==> src/rtl/sequential_divider.sv <==
// sequential_divider
//   Constant-time unsigned restoring divider. One quotient bit is resolved per
//   clock; every division takes exactly WIDTH iteration cycles, including
//   divide-by-zero, which yields quotient = all ones and remainder = dividend.
//
//   Optional feature macro: DIVIDER_DIV0_FLAG_EN adds the divByZero output.
//
// Ports
//   clk          rising-edge clock
//   rst          synchronous active-high reset, overrides start
//   start        division request, accepted only in IDLE
//   dividend     unsigned dividend, captured on accept
//   divisor      unsigned divisor, captured on accept
//   quotient     registered quotient, held from one DONE to the next
//   remainder    registered remainder, held from one DONE to the next
//   quotientDone one-cycle pulse while results are fresh (DONE state)
//   divByZero    (DIVIDER_DIV0_FLAG_EN only) captured divisor was zero
module sequential_divider #(
   parameter int unsigned WIDTH = 128
) (
   input  logic             clk,
   input  logic             rst,
   input  logic             start,
   input  logic [WIDTH-1:0] dividend,
   input  logic [WIDTH-1:0] divisor,
   output logic [WIDTH-1:0] quotient,
   output logic [WIDTH-1:0] remainder,
   output logic             quotientDone
`ifdef DIVIDER_DIV0_FLAG_EN
   ,
   output logic             divByZero
`endif
);

   localparam int unsigned     CNT_W    = (WIDTH > 1) ? $clog2(WIDTH) : 1;
   localparam logic [CNT_W-1:0] CNT_LAST = CNT_W'(WIDTH - 1);

   typedef enum logic [1:0] {
      IDLE,
      RUN,
      DONE
   } state_t;

   state_t           state_q, state_d;
   logic [WIDTH-1:0] d_q, d_d;
   logic [WIDTH-1:0] q_q, q_d;
   // Partial remainder is stored WIDTH bits wide: after every restoring step it
   // is below the divisor (or equals the shifted-in dividend bits when the
   // divisor is zero), so its extra top bit is always zero. The WIDTH+1 bit
   // width is kept where it matters, in the shifted value and the trial.
   logic [WIDTH-1:0] r_q, r_d;
   logic [CNT_W-1:0] cnt_q, cnt_d;
   logic [WIDTH-1:0] quotient_q, quotient_d;
   logic [WIDTH-1:0] remainder_q, remainder_d;

   logic [WIDTH:0]   r_shift;
   logic [WIDTH:0]   trial;
   logic             trial_ok;
   logic [WIDTH-1:0] q_shift;
   logic [WIDTH-1:0] r_next;

`ifdef DIVIDER_DIV0_FLAG_EN
   logic             div0_q, div0_d;
`endif

   // One restoring step, evaluated every cycle regardless of state.
   always_comb begin
      r_shift  = {r_q, q_q[WIDTH-1]};
      trial    = r_shift - {1'b0, d_q};
      trial_ok = ~trial[WIDTH];
      q_shift  = (q_q << 1) | WIDTH'(trial_ok);
      r_next   = trial_ok ? trial[WIDTH-1:0] : r_shift[WIDTH-1:0];
   end

   always_comb begin
      state_d     = state_q;
      d_d         = d_q;
      q_d         = q_q;
      r_d         = r_q;
      cnt_d       = cnt_q;
      quotient_d  = quotient_q;
      remainder_d = remainder_q;
`ifdef DIVIDER_DIV0_FLAG_EN
      div0_d      = div0_q;
`endif
      case (state_q)
         IDLE: begin
            if (start) begin
               d_d     = divisor;
               q_d     = dividend;
               r_d     = '0;
               cnt_d   = '0;
               state_d = RUN;
            end
         end
         RUN: begin
            q_d   = q_shift;
            r_d   = r_next;
            cnt_d = cnt_q + 1'b1;
            if (cnt_q == CNT_LAST) begin
               state_d     = DONE;
               quotient_d  = q_shift;
               remainder_d = r_next;
`ifdef DIVIDER_DIV0_FLAG_EN
               div0_d      = (d_q == '0);
`endif
            end
         end
         DONE: begin
            // start is ignored here; the next request is taken in IDLE
            state_d = IDLE;
         end
         default: begin
            state_d = IDLE;
         end
      endcase
   end

   always_ff @(posedge clk) begin
      if (rst) begin
         state_q     <= IDLE;
         d_q         <= '0;
         q_q         <= '0;
         r_q         <= '0;
         cnt_q       <= '0;
         quotient_q  <= '0;
         remainder_q <= '0;
`ifdef DIVIDER_DIV0_FLAG_EN
         div0_q      <= 1'b0;
`endif
      end else begin
         state_q     <= state_d;
         d_q         <= d_d;
         q_q         <= q_d;
         r_q         <= r_d;
         cnt_q       <= cnt_d;
         quotient_q  <= quotient_d;
         remainder_q <= remainder_d;
`ifdef DIVIDER_DIV0_FLAG_EN
         div0_q      <= div0_d;
`endif
      end
   end

   assign quotient     = quotient_q;
   assign remainder    = remainder_q;
   assign quotientDone = (state_q == DONE);
`ifdef DIVIDER_DIV0_FLAG_EN
   assign divByZero    = div0_q;
`endif

endmodule

==> config.mk <==
export PLATFORM = ihp-sg13g2
export DESIGN_NAME = sequential_divider
export DESIGN_NICKNAME = d
export VERILOG_FILES = /design/src/rtl/sequential_divider.sv
export SDC_FILE = /design/constraint.sdc
export NUM_CORES = 2
export LEC_CHECK = 0
export ABC_AREA = 1
export ABC_CLOCK_PERIOD_IN_PS = 4200
export BUFFER_PORTS_ARGS = -buffer_cell sg13g2_buf_2
export CORE_MARGIN = 25
export CORE_UTILIZATION = 45
export DETAILED_ROUTE_END_ITERATION = 8
export PLACE_DENSITY = 0.65
export SLEW_MARGIN = 20
export SYNTH_ARGS = -nofsm -noshare
export SYNTH_HDL_FRONTEND = slang
export SYNTH_SLANG_ARGS = --single-unit
==> constraint.sdc <==
create_clock -name clk -period 4.2 [get_ports clk]
set_clock_uncertainty 0.15 [all_clocks]
set_input_delay 0.84 -clock clk [delete_from_list [all_inputs] [get_ports clk]]
set_output_delay 0.84 -clock clk [all_outputs]
set_load 0.005 [all_outputs]
==> impl_metrics.yaml <==
floorplanning:
  initial_core_util: 0.456
  rows: 104
  tap_cells: 0
  die_h_um: 448
  dieArea_um2: 200000
  core_area_um2: 156000
  io_pins: 516
  die_w_um: 448
timing:
  hold_viol: 0
  finalMaxSlewViolations: 0
  period_minus_slack_ns: 3.84
  drv_fanout: 1
  setup-violations-final: 0
  fin_crit_sh: 0.914
  slew_headroom: 0.829
  worst_slack_ns: 0.361
  tightestPinTransition_ns: 0.429
  tns_ns: 0
  fmax_ghz: 0.261
drt:
  wl_mm: 170
  wl_per_cell_um: 25.6
  ant_nets: 0
  dr_total_vias: 36300
  routed_via_density: 5.46
  drtIter0Drc: 1988
  drc: 0
  drt-pass1-iter-count: 5
global_route:
  grt.total_usage: 0.107
  grt.overflow.total: 0
  grt_max_degree: 17
  grt_antenna_before_repair: 0
  grt_pass1_vias: 37500
  grt_pass1_wl_mm: 256
synth:
  syn_area_um2: 71200
  synth-seq-cells: 649
  synth_cells: 5241
  synth_warnings: 1
  synth.avg_cell_area_um2: 13.6
  ys_seq_area_frac: 0.447
  ys_top_cells_by_area: "dfrbpq_1 45%, o21ai_1 8.8%, a21oi_1 8.6%"
  yosysTopAreaCellShare: 0.447
  yosysUniqueCellTypes: 33
  synth_top_area_cell: "dfrbpq_1"
cts:
  cts-root-buf: "buf_16"
  clock_path_buffers: 3
  clock-sinks: 649
  cts.clk_slew.worst_paths_ns: 0.03
  htreeDepth: 4
  worstSkewPairLatency_ns: 0.36
  cts_tree: "built"
  holdBufCountCts: 0
  cts_inserted_buffers: 99
placed_design:
  hpwlAfterDp_mm: 142
  pre_cts_slack_ns: 0.205
  dp.cells: 6526
  port-buffer-count: 515
  gp_congestion: 0.584
setup_path:
  critPathLaunchType: "flop"
  cp_max_fo: 8
  path_common_cell: "nand2_2"
  critical_path_arrival_ns: 3.92
  r2r_end: "r_q[23]"
  required_ns: 4.28
  worst_setup_path_end_kind: "flop"
  r2r_cells: 49
  crit_family: "simple AND/OR/NAND/NOR gates"
  rrSetupSlack_ns: 0.36
  crit_type: "reg2reg"
  cp_num_buf_inv: 4
  cp_slowest_cell: "dfrbpq_2"
  rr_startpoint: "r_q[0]"
  slowest_delay_ns: 0.22
status:
  violations: "max-fanout violations"
  outcome: "finished, violations left"
finish:
  fin_util: 0.545
  fillerInstances: 9163
  final_nets: 6890
  syn2layout_area_growth_pct: 19.5
  antenna_cells: 0
  drive_gt1_frac: 0.144
  final_cell_count_no_fill: 6645
hold_path:
  worstHoldStart: "quotient[24]"
  hold_end: "quotient[24]"
  hold_depth: 2
  hp-class: "reg2reg"
power_and_ir_drop:
  ir_drop_mv: 10.8
  total_power_mw: 18.4
  power_density_nw_per_um2: 216
  p_leak_nw: 4830
job:
  max-cap-violations: 0
==> power by group <==
part / switching (mW) / total (mW) / internal, mW
logic: 2.40 / 3.57 / 1.17
clock network: 1.98 / 5.92 / 3.93
registers: 0.106 / 8.88 / 8.78
==> area by class of cell <==
| type | instances | area, um^2 | share of cell area |
|---|---|---|---|
| clock buffers | 114 | 5170 | 0.0608 |
| clock inverters | 1 | 5.44 | 0.0000640 |
| inverters | 786 | 4340 | 0.0511 |
| multi-input cells | 3512 | 31100 | 0.366 |
| flip-flops and latches | 649 | 31800 | 0.374 |
| tie cells | 649 | 4710 | 0.0554 |
| repair buffers | 934 | 7880 | 0.0927 |
==> worst max-delay path by stage <==
stage,from,to,slack (ns),cells past startpoint
after floorplan,r_q[0],r_q[78],0.91,52
after global placement,r_q[0],r_q[71],0.26,49
after detailed placement,r_q[0],r_q[71],0.21,49
after CTS,r_q[0],r_q[71],0.19,49
after global routing,r_q[0],r_q[127],-0.007,44
final,r_q[0],r_q[23],0.36,49
==> layer usage <==
layer,wire (um),vias to the layer above,share of wire,track usage
Metal3,80900,660,0.48,0.187
Metal5,0,-,0,0
Metal4,4960,0,0.029,0.00388
Metal1,-,19500,-,-
Metal2,84400,16200,0.50,0.244
==> cells in the mapped netlist <==
cell type      number
inv_1             773
nand2_1           735
o21ai_1           693
a21oi_1           677
dfrbpq_1          649
nor2_1            576
nand3_1           285
buf_1             229
nand2_2           173
xnor2_1           118
a21oi_2            79
buf_16             41
and2_1             39
a21o_1             34
nand2b_1           33
nor3_1             19
nor2_2             15
buf_4              12
nor4_1             10
buf_8               8
inv_2               8
nor2b_1             8
a22oi_1             6
nand4_1             4
xor2_1              4
inv_4               3
a221oi_1            2
dlygate4sd2_1       2
inv_8               2
and3_1              1
dlygate4sd1_1       1
nor2b_2             1
tiehi               1
==> per-stage QoR <==
step           area (um^2)  hold slack (ns)
2_1_floorplan        75900            0.119
3_3_place_gp         79700            0.129
3_5_place_dp         79700            0.136
4_1_cts              84900            0.121
5_1_grt              85000            0.145
6_report             85000            0.141
==> worst min-delay path: stages, from the launching register on <==
cell and delay [ns]:
dfrbpq_1 0.17, nand3_1 0.04, o21ai_1 0.04
==> cell usage in the layout (no fill, tap or decap), types with 19 or more instances in the layout <==
cell type	instances
a21o_1	34
a21oi_1	677
a21oi_2	79
and2_1	39
buf_1	382
buf_16	114
buf_2	542
dfrbpq_1	647
inv_1	774
nand2_1	728
nand2_2	180
nand2b_1	33
nand3_1	285
nor2_1	576
nor3_1	19
o21ai_1	693
tiehi	649
xnor2_1	118
==> state kept, by name, summed over array words and instances (netlist names) <==
register / cells
r_q: 128
quotient: 128
state_q: 2
cnt_q: 7
q_q: 128
d_q: 128
remainder: 128
==> cells by family after synthesis <==
group	share of synthesized area
AND/OR/NAND/NOR	0.214
AO/OA/AOI/OAI	0.198
buffers and inverters	0.116
flip-flops	0.447
XOR/XNOR	0.0249
other	0.000102
==> what timing repair did <==
action	CTS	global route
resized for setup	0	25
setup buffers	0	4
endpoints found under the setup margin	0	229
Note: power is estimated with default switching activity, not from simulation.
